This run uses the ASAP7 PDK with modified .lib files. The gates' delay, capacitance and power values were changed, so the results differ from those of the original ASAP7. The other PDK files (.lef, .gds, wire RC) are unchanged.

File: src/rtl/cache_pkg.sv
// Shared types and constants for the cache miss-fill controllers.
// Block geometry: 16-byte blocks of eight 16-bit words.
package cache_pkg;

    typedef enum logic {
        IDLE = 1'b0,
        FILL = 1'b1
    } fill_state_t;

    localparam int BLOCK_BYTES     = 16;
    localparam int WORDS_PER_BLOCK = 8;
    localparam int WORD_OFFSET_W   = 3;
    localparam int CNT_W           = 4;

    // Clears the byte offset within a block; sliced down to the address width by users.
    localparam logic [31:0] BLOCK_BASE_MASK = ~32'(BLOCK_BYTES - 1);

endpackage

File: src/rtl/fill_counter.sv
// 4-bit word counter used to track issued requests and received words of a fill.
// Synchronous clear has priority over enable.
module fill_counter
    import cache_pkg::*;
(
    input  logic             clk,
    input  logic             rst_n,
    input  logic             clear,
    input  logic             en,
    output logic [CNT_W-1:0] count
);

    // NOTE: sequential state is updated with <= so every flop samples pre-edge values.
    always_ff @(posedge clk or negedge rst_n) begin
        if (!rst_n) begin
            count <= '0;
        end else if (clear) begin
            count <= '0;
        end else if (en) begin
            count <= count + CNT_W'(1);
        end
    end

endmodule

File: src/rtl/cache_fill_fsm.sv
// Cache miss-fill controller: stalls the pipeline, streams eight word reads, writes data then tag.
// Optional CACHE_FILL_CRITICAL_WORD_FIRST_EN starts the fill at the missed word and wraps.
module cache_fill_fsm #(
    parameter int WORDS_PER_BLOCK = 8,
    parameter int ADDR_W          = 16
) (
    input  logic              clk,
    input  logic              rst_n,
    input  logic              miss_detected,
    input  logic [ADDR_W-1:0] miss_address,
    output logic              fsm_busy,
    output logic              memory_read_en,
    output logic [ADDR_W-1:0] memory_address,
    input  logic [15:0]       memory_data,
    input  logic              memory_data_valid,
    output logic              write_data_array,
    output logic [ADDR_W-1:0] data_word_address,
    output logic              write_tag_array
);

    import cache_pkg::*;

    localparam logic [CNT_W-1:0]  BLOCK_WORDS = CNT_W'(WORDS_PER_BLOCK);
    localparam logic [CNT_W-1:0]  LAST_WORD   = CNT_W'(WORDS_PER_BLOCK - 1);
    localparam logic [ADDR_W-1:0] BASE_MASK   = BLOCK_BASE_MASK[ADDR_W-1:0];

    fill_state_t              state, state_next;
    logic [ADDR_W-1:0]        base;
    logic                     start_fill;
    logic [CNT_W-1:0]         issue_cnt, recv_cnt;
    logic [WORD_OFFSET_W-1:0] issue_word, recv_word;

    // The data path goes straight from memory to the array; only the valid strobe matters here.
    logic unused_memory_data;
    assign unused_memory_data = ^memory_data;

    assign start_fill = (state == IDLE) && miss_detected;

    always_ff @(posedge clk or negedge rst_n) begin
        if (!rst_n) begin
            state <= IDLE;
            base  <= '0;
        end else begin
            state <= state_next;
            if (start_fill) begin
                base <= miss_address & BASE_MASK;
            end
        end
    end

`ifdef CACHE_FILL_CRITICAL_WORD_FIRST_EN
    logic [WORD_OFFSET_W-1:0] miss_word;

    always_ff @(posedge clk or negedge rst_n) begin
        if (!rst_n) begin
            miss_word <= '0;
        end else if (start_fill) begin
            miss_word <= miss_address[WORD_OFFSET_W:1];
        end
    end

    // Word index wraps in its own width, so offsets never carry into the block base.
    assign issue_word = miss_word + issue_cnt[WORD_OFFSET_W-1:0];
    assign recv_word  = miss_word + recv_cnt[WORD_OFFSET_W-1:0];
`else
    assign issue_word = issue_cnt[WORD_OFFSET_W-1:0];
    assign recv_word  = recv_cnt[WORD_OFFSET_W-1:0];
`endif

    fill_counter u_issue_cnt (
        .clk   (clk),
        .rst_n (rst_n),
        .clear (start_fill),
        .en    (memory_read_en),
        .count (issue_cnt)
    );

    fill_counter u_recv_cnt (
        .clk   (clk),
        .rst_n (rst_n),
        .clear (start_fill),
        .en    (write_data_array),
        .count (recv_cnt)
    );

    // NOTE: every output of this block gets a default first so no path infers a latch.
    always_comb begin
        state_next        = state;
        fsm_busy          = 1'b0;
        memory_read_en    = 1'b0;
        memory_address    = '0;
        write_data_array  = 1'b0;
        data_word_address = '0;
        write_tag_array   = 1'b0;

        case (state)
            IDLE: begin
                fsm_busy = miss_detected;
                if (miss_detected) begin
                    state_next = FILL;
                end
            end
            FILL: begin
                fsm_busy = 1'b1;
                if (issue_cnt < BLOCK_WORDS) begin
                    memory_read_en = 1'b1;
                    memory_address = base | ADDR_W'({issue_word, 1'b0});
                end
                // Issue and receive are independent, so early data may overlap requests.
                if (memory_data_valid) begin
                    write_data_array  = 1'b1;
                    data_word_address = base | ADDR_W'({recv_word, 1'b0});
                    if (recv_cnt == LAST_WORD) begin
                        write_tag_array = 1'b1;
                        state_next      = IDLE;
                    end
                end
            end
            default: state_next = IDLE;
        endcase
    end

endmodule

File: config.mk
export PLATFORM = asap7
export DESIGN_NAME = cache_fill_fsm
export DESIGN_NICKNAME = d
export VERILOG_FILES = /design/src/rtl/cache_pkg.sv /design/src/rtl/fill_counter.sv /design/src/rtl/cache_fill_fsm.sv
export SDC_FILE = /design/constraint.sdc
export NUM_CORES = 1
export LEC_CHECK = 0
export ABC_CLOCK_PERIOD_IN_PS = 960
export BUFFER_PORTS_ARGS = -buffer_cell BUFx4_ASAP7_75t_R
export CAP_MARGIN = 20
export CORE_ASPECT_RATIO = 0.7
export CORE_MARGIN = 3
export CORE_UTILIZATION = 51
export CORNER = WC
export CTS_CLUSTER_DIAMETER = 5
export DETAILED_ROUTE_END_ITERATION = 7
export PLACE_DENSITY = 0.88
export RECOVER_POWER = 100
export SYNTH_ARGS = -nofsm -noshare
export SYNTH_HDL_FRONTEND = slang
export SYNTH_HIERARCHICAL = 1
export SYNTH_MINIMUM_KEEP_SIZE = 0
export SYNTH_SLANG_ARGS = --single-unit
export TNS_END_PERCENT = 10
export WC_NLDM_LIB_FILES = /design/modified/asap7sc7p5t_AO_RVT_SS_nldm_211120.lib /design/modified/asap7sc7p5t_INVBUF_RVT_SS_nldm_220122.lib /design/modified/asap7sc7p5t_OA_RVT_SS_nldm_211120.lib /design/modified/asap7sc7p5t_SIMPLE_RVT_SS_nldm_211120.lib /design/modified/asap7sc7p5t_SEQ_RVT_SS_nldm_220123.lib
File: constraint.sdc
# times in ps, capacitances in fF
create_clock -name clk -period 960 [get_ports clk]
set_input_delay 288 -clock clk [delete_from_list [all_inputs] [get_ports clk]]
set_output_delay 288 -clock clk [all_outputs]
set_load 10 [all_outputs]
File: asap7_excerpts/config.mk
# Some lines of asap7/config.mk
# The design's config.mk overrides what is set with ?=.
export DONT_USE_CELLS          = *x1p*_ASAP7* *xp*_ASAP7*
export DONT_USE_CELLS          += SDF* ICG*
export PLACE_DENSITY ?= 0.60
export MIN_ROUTING_LAYER       ?= M2
export MIN_CLK_ROUTING_LAYER   ?= M4
export MAX_ROUTING_LAYER       ?= M7
File: asap7_excerpts/tech.lef
# Some lines of asap7/lef/asap7_tech_1x_201209.lef
LAYER M1
  TYPE ROUTING ;
  DIRECTION VERTICAL ;
  PITCH 0.036 ;
  WIDTH 0.018 ;
END M1
LAYER M2
  TYPE ROUTING ;
  DIRECTION HORIZONTAL ;
  WIDTH 0.018 ;
  PITCH 0.045 0.036 ;
END M2
LAYER M3
  TYPE ROUTING ;
  DIRECTION VERTICAL ;
  PITCH 0.036 ;
  WIDTH 0.018 ;
END M3
LAYER M4
  TYPE ROUTING ;
  DIRECTION HORIZONTAL ;
  PITCH 0.048 ;
  WIDTH 0.024 ;
END M4
LAYER M5
  TYPE ROUTING ;
  DIRECTION VERTICAL ;
  PITCH 0.048 ;
  WIDTH 0.024 ;
END M5
LAYER M6
  TYPE ROUTING ;
  DIRECTION HORIZONTAL ;
  PITCH 0.064 ;
  WIDTH 0.032 ;
END M6
LAYER M7
  TYPE ROUTING ;
  DIRECTION VERTICAL ;
  PITCH 0.064 ;
  WIDTH 0.032 ;
  TYPE ROUTING ;
  DIRECTION VERTICAL ;
END M7
# Some lines of asap7/lef/asap7sc7p5t_28_R_1x_220121a.lef
SITE asap7sc7p5t
  CLASS CORE ;
  SIZE 0.054 BY 0.270 ;
END asap7sc7p5t
File: asap7_excerpts/setRC.tcl
# Some lines of asap7/setRC.tcl
# Resistance in kohm and capacitance in fF, per um of wire. Final timing uses extracted values instead.
set_layer_rc -layer M2 -resistance 4.62311E-02 -capacitance 1.84542E-01
set_layer_rc -layer M3 -resistance 3.63251E-02 -capacitance 1.53955E-01
set_layer_rc -layer M4 -resistance 2.03083E-02 -capacitance 1.89434E-01
set_layer_rc -layer M5 -resistance 1.93005E-02 -capacitance 1.71593E-01
set_layer_rc -layer M6 -resistance 1.18619E-02 -capacitance 1.76146E-01
set_layer_rc -layer M7 -resistance 1.25311E-02 -capacitance 1.47030E-01
set_wire_rc -signal -resistance 3.23151E-02 -capacitance 1.73323E-01
set_wire_rc -clock -resistance 5.13971E-02 -capacitance 1.44549E-01
File: asap7_excerpts/modified/cells.lib
/* Modified .lib (not the original ASAP7 values) */
/* Excerpt of the modified library that the flow read. Cells: for some kinds of gate, the type with
   the most instances after synthesis (run 1). It also covers part of the worst setup path after
   synthesis (run 1). Some of that path's arcs have their delay table, with only the index points
   near the path's slews and loads. The other tables are samples, cut to their first index points.
   All files have the units and conditions of the first. Everything else is left out. */
/* /design/modified/asap7sc7p5t_AO_RVT_SS_nldm_211120.lib (modified) */
library (asap7sc7p5t_AO_RVT_SS_nldm_211120) {
  delay_model : table_lookup;
  capacitive_load_unit (1,ff);
  leakage_power_unit : "1pW";
  time_unit : "1ps";
  voltage_unit : "1V";
  nom_voltage : 0.63;
  lu_table_template (delay_template_7x7_x1) {
    variable_1 : input_net_transition;
    variable_2 : total_output_net_capacitance;
  }
  cell (AO21x2_ASAP7_75t_R) {
    area : 0.10206;
    leakage_power () {
      value : 3247.14;
    }
    pin (Y) {
      direction : output;
      function : "(A1 * A2) + (B)";
      timing () {
        related_pin : "A1";
        timing_sense : positive_unate;
        timing_type : combinational;
        cell_rise (delay_template_7x7_x1) {
          index_1 ("5, 10, 20");
          index_2 ("1.44, 2.88");
          values ( \
            "22.2587, 26.6307", \
            "23.2557, 27.6259", \
            "25.1831, 29.5349" \
          );
        }
      }
    }
    pin (A1) {
      direction : input;
      capacitance : 0.453159;
      rise_capacitance : 0.453159;
      fall_capacitance : 0.447061;
    }
    pin (A2) {
      direction : input;
      capacitance : 0.466124;
      rise_capacitance : 0.466124;
      fall_capacitance : 0.466032;
    }
    pin (B) {
      direction : input;
      capacitance : 0.466653;
      rise_capacitance : 0.46335;
      fall_capacitance : 0.466653;
    }
  }
}
/* /design/modified/asap7sc7p5t_INVBUF_RVT_SS_nldm_220122.lib (modified) */
library (asap7sc7p5t_INVBUF_RVT_SS_nldm_211120) {
  lu_table_template (delay_template_7x7_x1) {
    variable_1 : input_net_transition;
    variable_2 : total_output_net_capacitance;
  }
  power_lut_template (power_template_7x7_x1) {
    variable_1 : input_transition_time;
    variable_2 : total_output_net_capacitance;
  }
  cell (BUFx12f_ASAP7_75t_R) {
    area : 0.26244;
    leakage_power () {
      value : 10636.5;
    }
    pin (Y) {
      direction : output;
      function : "A";
      timing () {
        related_pin : "A";
        timing_sense : positive_unate;
        timing_type : combinational;
        cell_fall (delay_template_7x7_x1) {
          index_1 ("10, 20, 40");
          index_2 ("5.76, 11.52");
          values ( \
            "21.6738, 24.6237", \
            "24.7004, 27.6591", \
            "30.5194, 33.546" \
          );
        }
      }
      internal_power () {
        related_pin : "A";
        rise_power (power_template_7x7_x1) {
          index_1 ("5, 10, 20");
          index_2 ("5.76, 11.52, 23.04");
          values ( \
            "0.87508, 0.909603, 0.940283", \
            "0.864288, 0.89843, 0.93021", \
            "0.841485, 0.87016, 0.902877" \
          );
        }
      }
    }
    pin (A) {
      direction : input;
      capacitance : 1.95821;
      rise_capacitance : 1.95821;
      fall_capacitance : 1.95734;
    }
  }
  cell (INVx1_ASAP7_75t_R) {
    area : 0.04374;
    leakage_power () {
      value : 657.657;
    }
    pin (Y) {
      direction : output;
      function : "!A";
      timing () {
        related_pin : "A";
        timing_sense : negative_unate;
        timing_type : combinational;
        cell_rise (delay_template_7x7_x1) {
          index_1 ("5, 10, 20");
          index_2 ("0.72, 1.44, 2.88");
          values ( \
            "7.84946, 11.5524, 18.8642", \
            "9.24735, 12.9758, 20.296", \
            "12.0159, 15.8228, 23.1593" \
          );
        }
      }
    }
    pin (A) {
      direction : input;
      capacitance : 0.596129;
      rise_capacitance : 0.596129;
      fall_capacitance : 0.595455;
    }
  }
}
/* /design/modified/asap7sc7p5t_OA_RVT_SS_nldm_211120.lib (modified) */
library (asap7sc7p5t_OA_RVT_SS_nldm_211120) {
  lu_table_template (delay_template_7x7_x1) {
    variable_1 : input_net_transition;
    variable_2 : total_output_net_capacitance;
  }
  cell (OA21x2_ASAP7_75t_R) {
    area : 0.10206;
    leakage_power () {
      value : 2845.08;
    }
    pin (Y) {
      direction : output;
      function : "(A1 * B) + (A2 * B)";
      timing () {
        related_pin : "A1";
        timing_sense : positive_unate;
        timing_type : combinational;
        cell_rise (delay_template_7x7_x1) {
          index_1 ("5, 10");
          index_2 ("1.44, 2.88, 5.76");
          values ( \
            "26.2717, 31.3196, 40.1301", \
            "27.6037, 32.6586, 41.472" \
          );
        }
      }
    }
    pin (A1) {
      direction : input;
      capacitance : 0.682297;
      rise_capacitance : 0.67608;
      fall_capacitance : 0.682297;
    }
    pin (A2) {
      direction : input;
      capacitance : 0.722089;
      rise_capacitance : 0.722089;
      fall_capacitance : 0.721053;
    }
    pin (B) {
      direction : input;
      capacitance : 0.707039;
      rise_capacitance : 0.707039;
      fall_capacitance : 0.698978;
    }
  }
}
/* /design/modified/asap7sc7p5t_SIMPLE_RVT_SS_nldm_211120.lib (modified) */
library (asap7sc7p5t_SIMPLE_RVT_SS_nldm_211120) {
  lu_table_template (delay_template_7x7_x1) {
    variable_1 : input_net_transition;
    variable_2 : total_output_net_capacitance;
  }
  power_lut_template (power_template_7x7_x1) {
    variable_1 : input_transition_time;
    variable_2 : total_output_net_capacitance;
  }
  cell (AND2x2_ASAP7_75t_R) {
    area : 0.08748;
    leakage_power () {
      value : 2190.71;
    }
    pin (Y) {
      direction : output;
      function : "(A * B)";
      timing () {
        related_pin : "A";
        timing_sense : positive_unate;
        timing_type : combinational;
        cell_rise (delay_template_7x7_x1) {
          index_1 ("5, 10, 20");
          index_2 ("1.44, 2.88, 5.76");
          values ( \
            "28.3316, 34.0124, 44.018", \
            "29.7593, 35.4373, 45.4499", \
            "32.3821, 38.0424, 48.0519" \
          );
        }
      }
    }
    pin (A) {
      direction : input;
      capacitance : 0.57727;
      rise_capacitance : 0.57727;
      fall_capacitance : 0.563929;
    }
    pin (B) {
      direction : input;
      capacitance : 0.632601;
      rise_capacitance : 0.631956;
      fall_capacitance : 0.632601;
    }
  }
  cell (NAND2x2_ASAP7_75t_R) {
    area : 0.1458;
    leakage_power () {
      value : 2610.93;
    }
    pin (Y) {
      direction : output;
      function : "(!A) + (!B)";
      timing () {
        related_pin : "B";
        timing_sense : negative_unate;
        timing_type : combinational;
        cell_fall (delay_template_7x7_x1) {
          index_1 ("5, 10");
          index_2 ("2.88, 5.76, 11.52");
          values ( \
            "16.2878, 24.5176, 40.9925", \
            "18.4835, 26.8035, 43.2813" \
          );
        }
      }
    }
    pin (A) {
      direction : input;
      capacitance : 1.6121;
      rise_capacitance : 1.6121;
      fall_capacitance : 1.5573;
    }
    pin (B) {
      direction : input;
      capacitance : 1.71985;
      rise_capacitance : 1.71985;
      fall_capacitance : 1.71778;
    }
  }
  cell (NOR2x1_ASAP7_75t_R) {
    area : 0.08748;
    leakage_power () {
      value : 1176.7;
    }
    pin (Y) {
      direction : output;
      function : "(!A * !B)";
      timing () {
        related_pin : "B";
        timing_sense : negative_unate;
        timing_type : combinational;
        cell_rise (delay_template_7x7_x1) {
          index_1 ("5, 10, 20");
          index_2 ("5.76, 11.52");
          values ( \
            "51.635, 94.0779", \
            "53.2878, 95.9416", \
            "56.8322, 99.1678" \
          );
        }
      }
      internal_power () {
        related_pin : "B";
        rise_power (power_template_7x7_x1) {
          index_1 ("5, 10");
          index_2 ("0.72, 1.44");
          values ( \
            "0.14146, 0.143519", \
            "0.137667, 0.140137" \
          );
        }
      }
    }
    pin (A) {
      direction : input;
      capacitance : 1.09064;
      rise_capacitance : 1.05919;
      fall_capacitance : 1.09064;
    }
    pin (B) {
      direction : input;
      capacitance : 1.10856;
      rise_capacitance : 1.10856;
      fall_capacitance : 1.10656;
    }
  }
  cell (OR2x2_ASAP7_75t_R) {
    area : 0.08748;
    leakage_power () {
      value : 1331.15;
    }
    pin (Y) {
      direction : output;
      function : "(A) + (B)";
      timing () {
        related_pin : "A";
        timing_sense : positive_unate;
        timing_type : combinational;
        cell_rise (delay_template_7x7_x1) {
          index_1 ("5, 10, 20");
          index_2 ("1.44, 2.88");
          values ( \
            "23.3241, 28.0685", \
            "25.0078, 29.7477", \
            "28.1981, 32.9257" \
          );
        }
      }
    }
    pin (A) {
      direction : input;
      capacitance : 0.596023;
      rise_capacitance : 0.58545;
      fall_capacitance : 0.596023;
    }
    pin (B) {
      direction : input;
      capacitance : 0.613394;
      rise_capacitance : 0.613394;
      fall_capacitance : 0.612127;
    }
  }
  cell (TIEHIx1_ASAP7_75t_R) {
    area : 0.04374;
    leakage_power () {
      value : 1.45579;
    }
    pin (H) {
      direction : output;
      function : "1";
    }
  }
  cell (XNOR2x2_ASAP7_75t_R) {
    area : 0.16038;
    leakage_power () {
      value : 2623.97;
    }
    pin (Y) {
      direction : output;
      function : "(A * B) + (!A * !B)";
      timing () {
        related_pin : "A";
        timing_sense : positive_unate;
        timing_type : combinational;
        when : "B";
        cell_rise (delay_template_7x7_x1) {
          index_1 ("5, 10, 20");
          index_2 ("1.44, 2.88, 5.76");
          values ( \
            "29.0033, 34.3559, 43.6042", \
            "30.207, 35.5614, 44.8106", \
            "32.5793, 37.9239, 47.176" \
          );
        }
      }
    }
    pin (A) {
      direction : input;
      capacitance : 0.929257;
      rise_capacitance : 0.928418;
      fall_capacitance : 0.929257;
    }
    pin (B) {
      direction : input;
      capacitance : 0.884555;
      rise_capacitance : 0.884555;
      fall_capacitance : 0.796857;
    }
  }
}
/* /design/modified/asap7sc7p5t_SEQ_RVT_SS_nldm_220123.lib (modified) */
library (asap7sc7p5t_SEQ_RVT_SS_nldm_220123) {
  lu_table_template (delay_template_7x7) {
    variable_1 : input_net_transition;
    variable_2 : total_output_net_capacitance;
  }
  power_lut_template (passive_power_template_7x1) {
    variable_1 : input_transition_time;
  }
  cell (DFFASRHQNx1_ASAP7_75t_R) {
    area : 0.37908;
    leakage_power () {
      value : 4124.52;
    }
    pin (QN) {
      direction : output;
      function : "IQN";
      timing () {
        related_pin : "CLK";
        timing_sense : non_unate;
        timing_type : rising_edge;
        cell_rise (delay_template_7x7) {
          index_1 ("5, 10, 20");
          index_2 ("0.72, 1.44");
          values ( \
            "60.3289, 66.8335", \
            "61.8025, 68.3189", \
            "64.7771, 71.2998" \
          );
        }
      }
    }
    pin (CLK) {
      direction : input;
      capacitance : 0.529458;
      rise_capacitance : 0.529458;
      fall_capacitance : 0.528743;
      internal_power () {
        when : "(!D * !RESETN * !SETN * !QN)";
        rise_power (passive_power_template_7x1) {
          index_1 ("5, 10, 20");
          values ( \
            "0.14222, 0.141166, 0.139498" \
          );
        }
      }
    }
    pin (D) {
      direction : input;
      capacitance : 0.643929;
      rise_capacitance : 0.643929;
      fall_capacitance : 0.636465;
    }
    pin (RESETN) {
      direction : input;
      capacitance : 0.858911;
      rise_capacitance : 0.858911;
      fall_capacitance : 0.855301;
    }
    pin (SETN) {
      direction : input;
      capacitance : 1.25222;
      rise_capacitance : 1.25222;
      fall_capacitance : 1.2516;
    }
    ff (IQN,IQNN) {
      clear : "!SETN";
      clocked_on : "CLK";
      next_state : "!D";
      preset : "!RESETN";
    }
  }
}
The following results are with the modified .lib, not the original.
# After elaboration in Yosys (flattened, before gate mapping)
# Index checks and enable logic that the tools add are counted.
# totals
ff_bits	21
inputBits	36
out_inout_bits	36
word_cells	34
# op_classes
add_sub_neg	2
n_lt_le_gt_ge	1
eq_ne	1
mux	20
n_bitwise	3
reduce_logical	3
# op_table
operator	n
2-to-1 mux 16 bit	4
OR 16 x 4 -> 16 bit	2
2-to-1 mux 4 bit	4
2-to-1 mux 1 bit	10
adder 4 x 1 -> 4 bit (second input constant)	2
== test 4 x 3 -> 1 bit (second input constant)	1
less-than comparator 4 bit (second input constant)	1
case mux 1 bit (2 select lines)	2
nonzero test 2 bit	2
logical AND 1 bit	1
NOT 1 bit	1

# Logic depth before layout (Yosys ltp)
# Gate-level depths: netlist (run 1).
# logic_depth
word_depth	5
mapped_depth	7
ltp_nobuf	6

# By module
# Netlist (run 1), hierarchy kept.
# by_module_without_submodules
mod	n_inst	cells_per_inst	area_per_inst_um2	seq_area_each_um2
cache_fill_fsm	1	88	12.218	4.928
fill_counter	2	23	3.295	1.516

# Worst setup path after synthesis (run 1)
# OpenSTA, ideal clock, no wires.
# synth_path
path_type	in2out
startpoint	input port memory_data_valid
endpoint	output port data_word_address[10]
arrival_ps	423.3
t_required_ps	672.0
slack_ps	248.7
stages	3
n_path_buf	1
cell_sequence	NAND2x2 -> BUFx12f -> NOR2x1
# synth_between
elab_chain_len	2
# synth_lines
item	line	rtl
start: declaration	cache_fill_fsm.sv:15	input logic memory_data_valid,
2-to-1 mux 16 bit	cache_fill_fsm.sv:110	if (memory_data_valid) begin
2-to-1 mux 16 bit	cache_fill_fsm.sv:96	case (state)
end: declaration	cache_fill_fsm.sv:17	output logic [ADDR_W-1:0] data_word_address,
# No other way between the ends.

# Worst setup path after layout (run 1)
# layout_path
startpoint	input port memory_data_valid
endpoint	output port write_data_array
# layout_between
elab_chain_len	2
# layout_lines
item	line	rtl
2-to-1 mux 1 bit	cache_fill_fsm.sv:110	
2-to-1 mux 1 bit	cache_fill_fsm.sv:96	
end: declaration	cache_fill_fsm.sv:16	output logic write_data_array,
# No other way between the ends.

# Use of the excerpt's cells after synthesis (run 1)
# synth_cells_by_type
cell	n	area_um2
NOR2x1	33	2.887
DFFASRHQNx1	21	7.961
INVx1	12	0.525
AO21x2	7	0.714
AND2x2	7	0.612
OA21x2	5	0.510
OR2x2	4	0.350
BUFx12f	3	0.787
TIEHIx1	3	0.131
XNOR2x2	2	0.321
NAND2x2	1	0.146
other types (19)	36	3.864
total	134	18.808

# Worst setup path after synthesis (run 1), arc by arc
# OpenSTA, ideal clock, no wires.
# synth_path_start
path_type	in2out
port_arrival_ps	288.0
# synth_path_arcs
cell	pins	edge_in_out	input_slew_ps	fanout	load_fF	arc_delay_ps	t_out_ps
NAND2x2	B to Y	rise to fall	0.0	3	4.17	17.7	305.7
BUFx12f	A to Y	fall to fall	34.1	10	10.55	31.3	337.0
NOR2x1	B to Y	fall to rise	14.9	1	10.00	86.3	423.3
# synth_path_end
arrival_ps	423.3
t_required_ps	672.0
slack_ps	248.7

The following results are with the modified .lib, not the original.
==> results of run 1 <==
critical path, cell delays in order:
cell and delay [ps]:
BUFx4 35, NAND2x2 81, INVx1 53, BUFx2 59
metal layers:
layer,global-route usage,wire length (um),part of all wire
M7,0,0,0
M4,0.0383,79,0.16
M6,0,0,0
M3,0.0742,218,0.45
M2,0.0640,138,0.29
M5,0.0212,45,0.094
cells in the mapped netlist (all sizes together) (2+ instances only):
cell,count,area (um^2)
AND4,2,0.204
OA31,2,0.437
NOR3,2,0.321
NAND2,2,0.233
AND2,8,0.787
OR5,2,0.233
DFFASRHQN,21,7.96
OAI21,2,0.233
BUF,6,1.08
NOR2,33,2.89
INV,18,0.933
AND3,7,0.729
TIEHI,3,0.131
OA21,5,0.510
OR2,5,0.467
AO21,11,1.06
XNOR2,2,0.321
final cells by class:
class | count | area (um^2)
fillers | 197 | 9.32
clock buffers | 4 | 0.306
well taps | 34 | 0.991
flip-flops and latches | 21 | 7.96
inverters | 18 | 0.919
multi-input cells | 85 | 8.43
tie cells | 23 | 1.01
repair buffers | 49 | 4.04
power groups by stage:
stage	combinational [mW]	sequential (mW)	clock [mW]
floorplan	0.119	0.0369	0
detailed placement	0.151	0.0381	0
global placement	0.150	0.0376	0
finish	0.138	0.0376	0.0110
CTS	0.151	0.0378	0.0112
global route	0.143	0.0384	0.0118
flip-flops by register name, indices dropped and copies added, names as in the netlist:
| signal | flops |
|---|---|
| base | 12 |
| u_issue_cnt/count | 4 |
| u_recv_cnt/count | 4 |
| state | 1 |
metrics by stage:
| stage | cells | setup slack, ps |
|---|---|---|
| floorplan | 153 | 249 |
| global placement | 230 | 151 |
| detailed placement | 230 | 148 |
| CTS | 234 | 147 |
| global route | 234 | 142 |
| finish | 234 | 150 |
cells by family (layout without fill, tap and decap cells):
kind of cell	Yosys count	count (layout)	synth area share
simple gates	62	62	0.316
buf+inv	24	71	0.107
compound gates	21	21	0.127
flops	21	21	0.423
other cells	4	23	0.00930
xor+xnor	2	2	0.0171
final timing paths:
check / from / cells after the start / end / slack, ps
worst min-delay path: state$_DFF_PN0_ / 1 / state$_DFF_PN0_ / 89
max in group asynchronous: rst_n / 1 / u_issue_cnt/count[3]$_DFFE_PN0P_ / 680
worst min register to register: state$_DFF_PN0_ / 1 / state$_DFF_PN0_ / 89
worst max-delay path: memory_data_valid / 4 / write_data_array / 150
worst max register to register: state$_DFF_PN0_ / 6 / u_recv_cnt/count[2]$_DFFE_PN0P_ / 557
min in group asynchronous: rst_n / 1 / u_recv_cnt/count[2]$_DFFE_PN0P_ / 246
cells in the final DEF, fill, tap and decap left out, drive strengths merged:
cell and n:
BUF 53, NOR2 33, DFFASRHQN 21, TIEHI 21
INV 18, AO21 11, AND2 8, AND3 7
OR2 5, OA21 5, TIELO 2, AND4 2
OR5 2, OAI21 2, OA31 2, NOR3 2
XNOR2 2, NAND2 2, AOI22 1, OR3 1
==> flow_summary_export.csv, run 1 <==
group,metric,value,unit
timing,max_freq,1.23,GHz
clock_network,clk_pin_slew,54,ps
yosys,syn_inst,134,
power,p_seq_frac,0.201,
drt,num_vias,1369,
yosys,async_reset_ff_frac,1.00,
timing,fin_setup_tns,0,ps
status,status,"completed",
yosys,syn_area_per_cell,0.140,um^2
timing,fin_crit_sh,0.844,
power,leakage,228,nW
drt,dr.pass1.iters,2,
power,pwr_density_cell,7910,mW/mm^2
timing,slew_viol_final,0,
clock_network,root_buffer,"BUFx2",
critical_path,cp-start-kind,"input port",
global_routing,grt_max_degree,32,
floorplan,die_w,13.3,um
global_routing,grt_remaining_overflow,0,
floorplan,rows,17,
critical_path,arrival,522,ps
timing,tightest_slew,218,ps
floorplan,dieArea,147,um^2
clock_network,cts_buffers,3,
yosys,synth.yosys.seq_area_share,0.423,
flow_run,maxCapViolations,0,
critical_path,critical_path_class,"in -> out",
clock_network,htreeDepth,1,
clock_network,cts_resized,0,
worst_hold_path,min-delay-path-class,"reg -> reg",
power,power.internal,70.9,uW
timing,skew,7.04,ps
timing,relSlewSlack,0.317,
place,io_buffer_count,49,
timing,rsz0062_at_grt,"false",
yosys,synthFlopType,"DFFASRHQNx1",
cells_and_area,nNetsFinal,237,
cells_and_area,syn2layout_area_growth,25.7,%
timing,hold_viol,0,
clock_network,cts_hold_buf,0,
power,netSwitchingFraction,0.619,
critical_path,worstPathMaxFanout,12,
yosys,yosysWarnings,34,
clock_network,clock_tree.buffer_depth,2,
critical_path,cp_data_required_time,672,ps
global_routing,grt_pass1_wl,736,um
power,pwr-share-clk,0.059,
yosys,syn-cell-area,18.8,um^2
power,total_power,187,uW
place,dpl.hpwl,400,um
place,dpl_cell_area,24.6,um^2
floorplan,start_util,0.571,
drt,wire_per_inst,2.06,um
drt,first_iter_violations,52,
cells_and_area,final_cell_area,23.6,um^2
cells_and_area,postLayoutCoreUtil,0.717,
power,combPwrFrac,0.740,
drt,drc,0,
drt,wirelength,481,um
cells_and_area,diodes,0,
yosys,yosysUniqueCellTypes,30,
critical_path,endpoint_kind,"primary output",
clock_network,cts.sinks,21,
timing,hold_ws,88.6,ps
power,p_switching,116,uW
clock_network,insertion_delay,62,ps
yosys,ys_seq_elements,21,
drt,via_per_inst,5.85,
global_routing,grt_pass1_vias,1345,
clock_network,cts_tree,"done",
timing,finalCriticalPeriod,810,ps
cells_and_area,drive_gt1_frac,0.440,
drt,final_antenna_net_count,0,
floorplan,core_region_area,33.0,um^2
clock_network,cts_setup_buffers,0,
global_routing,track_usage,0.0398,
power,peakVddDrop,1.82,mV
floorplan,num_io_pins,72,
timing,setup_violations,0,
floorplan,die_h,11.1,um
place,gp_congestion,0.501,
Note: power is estimated with default switching activity, not from simulation.
==> run 2: changes to the inputs <==
- ABC_AREA: default -> 1
- ABC_CLOCK_PERIOD_IN_PS: 960 -> 650
- CORE_UTILIZATION: 51 -> 44
- PLACE_DENSITY: 0.88 -> 0.79
- clock period: 960 -> 650 ps (I/O delays scaled with it)
The following results are with the modified .lib, not the original.
==> run 2 against run 1 <==
Net effect:
- clock power rose by 45%
- clock-buffer cell count is 1 lower
- combinational power is 34% higher
- critical path depth did not move
- routed wire length rose by 8.5%
- first-iteration DRC count down 60%
- final area is 8.7% higher
- register-to-register slack got worse by 420 ps
- non-clock buffer count up 1
- final cell count is 9.4% higher
- power grew 30%
- critical endpoint is now write_tag_array
- largest cell class unchanged
- largest power group unchanged
- highest routed layer unchanged
==> flow_summary_export.csv, run 2 <==
group,metric,value,unit
status,status,"completed",
cells_and_area,nNetsFinal,253,
yosys,syn-cell-area,21.4,um^2
yosys,async_reset_ff_frac,1.00,
clock_network,insertion_delay,64,ps
critical_path,slowest_stage,"NAND3x1",
place,gp_congestion,0.517,
drt,num_vias,1512,
worst_hold_path,min-delay-path-class,"reg -> reg",
floorplan,die_w,14.3,um
yosys,synthFlopType,"DFFASRHQNx1",
critical_path,reg2reg_to,"u_issue_cnt/count[2]$_DFFE_PN0P_",
timing,slew_viol_final,0,
timing,setup_violations,0,
clock_network,clock_tree.buffer_depth,2,
cells_and_area,drive_gt1_frac,0.500,
timing,fin_setup_tns,0,ps
place,pre_cts_slack,83.4,ps
cells_and_area,regMostFlops,"base",
clock_network,cts.sinks,21,
cells_and_area,postLayoutCoreUtil,0.572,
yosys,synth.area.top_cells,"DFFASRHQNx1 37%, AND3x2 11%, AND3x4 6.7%, AND3x1 6.1%, BUFx12f 4.9%",
timing,rsz0062_at_grt,"false",
yosys,yosysWarnings,34,
critical_path,cp_data_required_time,455,ps
cells_and_area,layoutNonFillerInstCount,256,
timing,relSlewSlack,0.444,
global_routing,grt_pass1_wl,781,um
yosys,syn_area_per_cell,0.138,um^2
cells_and_area,top_regs,"base: 12 flops, u_issue_cnt/count: 4 flops, u_recv_cnt/count: 4 flops",
global_routing,grt_max_degree,34,
global_routing,track_usage,0.0369,
drt,wirelength,522,um
drt,top_layer,"M5",
critical_path,setup.worst_path.start,"memory_data_valid",
yosys,synthTopCellsByCount,"24 x AND3x2, 22 x INVx1, 21 x DFFASRHQNx1, 15 x AND3x1, 9 x AO21x2",
global_routing,grt_remaining_overflow,0,
clock_network,clk_pin_slew,60,ps
critical_path,critPathCapture,"write_tag_array",
cells_and_area,largest_register_ffs,12,
yosys,synth_most_common_cell,"AND3x2",
critical_path,cp-start-kind,"input port",
cells_and_area,final_cell_mix,"39 x BUFx2, 25 x INVx1, 24 x AND3x2, 21 x DFFASRHQNx1, 21 x TIEHIx1",
critical_path,reg2reg_slack,134,ps
yosys,syn_inst,155,
clock_network,cts_buffers,3,
yosys,synth.yosys.seq_area_share,0.371,
flow_run,maxCapViolations,0,
floorplan,dieArea,170,um^2
timing,worst_slack,59.4,ps
yosys,ys_seq_elements,21,
power,peakVddDrop,2.98,mV
clock_network,htreeDepth,1,
cells_and_area,syn2layout_area_growth,19.9,%
timing,skew,7.03,ps
power,leakage,285,nW
critical_path,slowest_delay,61,ps
clock_network,cts_tree,"done",
drt,via_per_inst,5.91,
timing,tightest_slew,178,ps
global_routing,grt_pass1_vias,1367,
cells_and_area,diodes,0,
floorplan,start_util,0.478,
critical_path,arrival,396,ps
drt,final_antenna_net_count,0,
power,pwr_density_cell,9480,mW/mm^2
floorplan,rows,20,
floorplan,core_region_area,44.9,um^2
floorplan,die_h,11.8,um
critical_path,r2r_cells,7,
critical_path,r2r_start,"state$_DFF_PN0_",
yosys,yosys.area.top_type_share,0.371,
place,dpl.hpwl,420,um
drt,wire_per_inst,2.04,um
critical_path,critical_path_class,"in -> out",
clock_network,root_buffer,"BUFx2",
critical_path,critical_path.most_common_cell,"BUFx2",
clock_network,cts_resized,0,
clock_network,cts_hold_buf,0,
drt,m3WireLength,189,um
drt,drc,0,
place,dp.cells,252,
drt,wl_m4,77,um
timing,fin_crit_sh,0.909,
timing,hold_ws,68.4,ps
cells_and_area,final_common_cell,"BUFx2",
drt,wl_m2,212,um
timing,max_freq,1.69,GHz
yosys,yosysUniqueCellTypes,26,
clock_network,cts_setup_buffers,0,
critical_path,worstPathMaxFanout,17,
critical_path,endpoint_kind,"primary output",
critical_path,worstPathCellList,"BUFx2 -> NAND3x1 -> NOR2x1 -> BUFx2",
floorplan,num_io_pins,72,
timing,finalCriticalPeriod,591,ps
drt,first_iter_violations,21,
drt,dr.pass1.iters,2,
yosys,synth.largest_area_cell,"DFFASRHQNx1",
place,io_buffer_count,49,
timing,hold_viol,0,
==> run 2: changes by cell type after synthesis, moves of 6 or more <==
cell / previous run / this run
AND2x2: 7 / 1
AND3x1: 6 / 15
AND3x2: 0 / 24
AND3x4: 1 / 7
INVx1: 12 / 22
NOR2x1: 33 / 3
==> run 2: worst min path at each step <==
stage | startpoint | cells past startpoint | slack [ps] | endpoint
finish | u_issue_cnt/count[2]$_DFFE_PN0P_ | 1 | 68 | u_issue_cnt/count[2]$_DFFE_PN0P_
global route | u_recv_cnt/count[2]$_DFFE_PN0P_ | 1 | 72 | u_recv_cnt/count[2]$_DFFE_PN0P_
CTS | u_issue_cnt/count[2]$_DFFE_PN0P_ | 1 | 70 | u_issue_cnt/count[2]$_DFFE_PN0P_
detailed placement | u_issue_cnt/count[2]$_DFFE_PN0P_ | 1 | 72 | u_issue_cnt/count[2]$_DFFE_PN0P_
global placement | u_issue_cnt/count[2]$_DFFE_PN0P_ | 1 | 71 | u_issue_cnt/count[2]$_DFFE_PN0P_
floorplan | u_issue_cnt/count[2]$_DFFE_PN0P_ | 1 | 67 | u_issue_cnt/count[2]$_DFFE_PN0P_
==> run 2: logic make-up after synthesis <==
| kind of cell | after synthesis | share of synthesized area |
|---|---|---|
| AOI/OAI and AO/OA | 23 | 0.126 |
| buffers and inverters | 44 | 0.169 |
| DFF | 21 | 0.371 |
| other | 4 | 0.00816 |
| and+or+nand+nor | 63 | 0.326 |
==> run 2: layout make-up <==
cell class,instances,area (um^2)
clock buffer,3,0.219
fill,277,19.2
timing repair buffer,50,4.05
tap,40,1.17
multi-input combinational,86,9.64
clock inverter,1,0.0729
sequential,21,7.96
inverter,32,1.59
tie,23,1.01
==> run 2: critical path, delay by kind of cell <==
kind          cells  cell delay [ps]
buf+inv           2              104
simple gates      2               93
==> run 2: through the flow <==
step / area (um^2) / total power [mW]
2_1_floorplan: 22.3 / 0.209
3_3_place_gp: 26.6 / 0.242
3_5_place_dp: 26.6 / 0.244
4_1_cts: 26.9 / 0.259
5_1_grt: 25.7 / 0.254
6_report: 25.7 / 0.244
==> run 2: metal layers <==
layer | global-route usage | vias to the layer above
M6 | 0 | 0
M7 | 0 | -
M1 | - | 590
M2 | 0.0818 | 784
M4 | 0.0299 | 28
M3 | 0.0538 | 110
M5 | 0.0186 | 0
==> run 2: report_power, final <==
part           internal (mW)  switching, mW  leakage, nW  total, mW
registers             0.0339        0.00851         51.5     0.0425
logic                 0.0579          0.127          229      0.185
clock network        0.00467         0.0112         3.65     0.0159
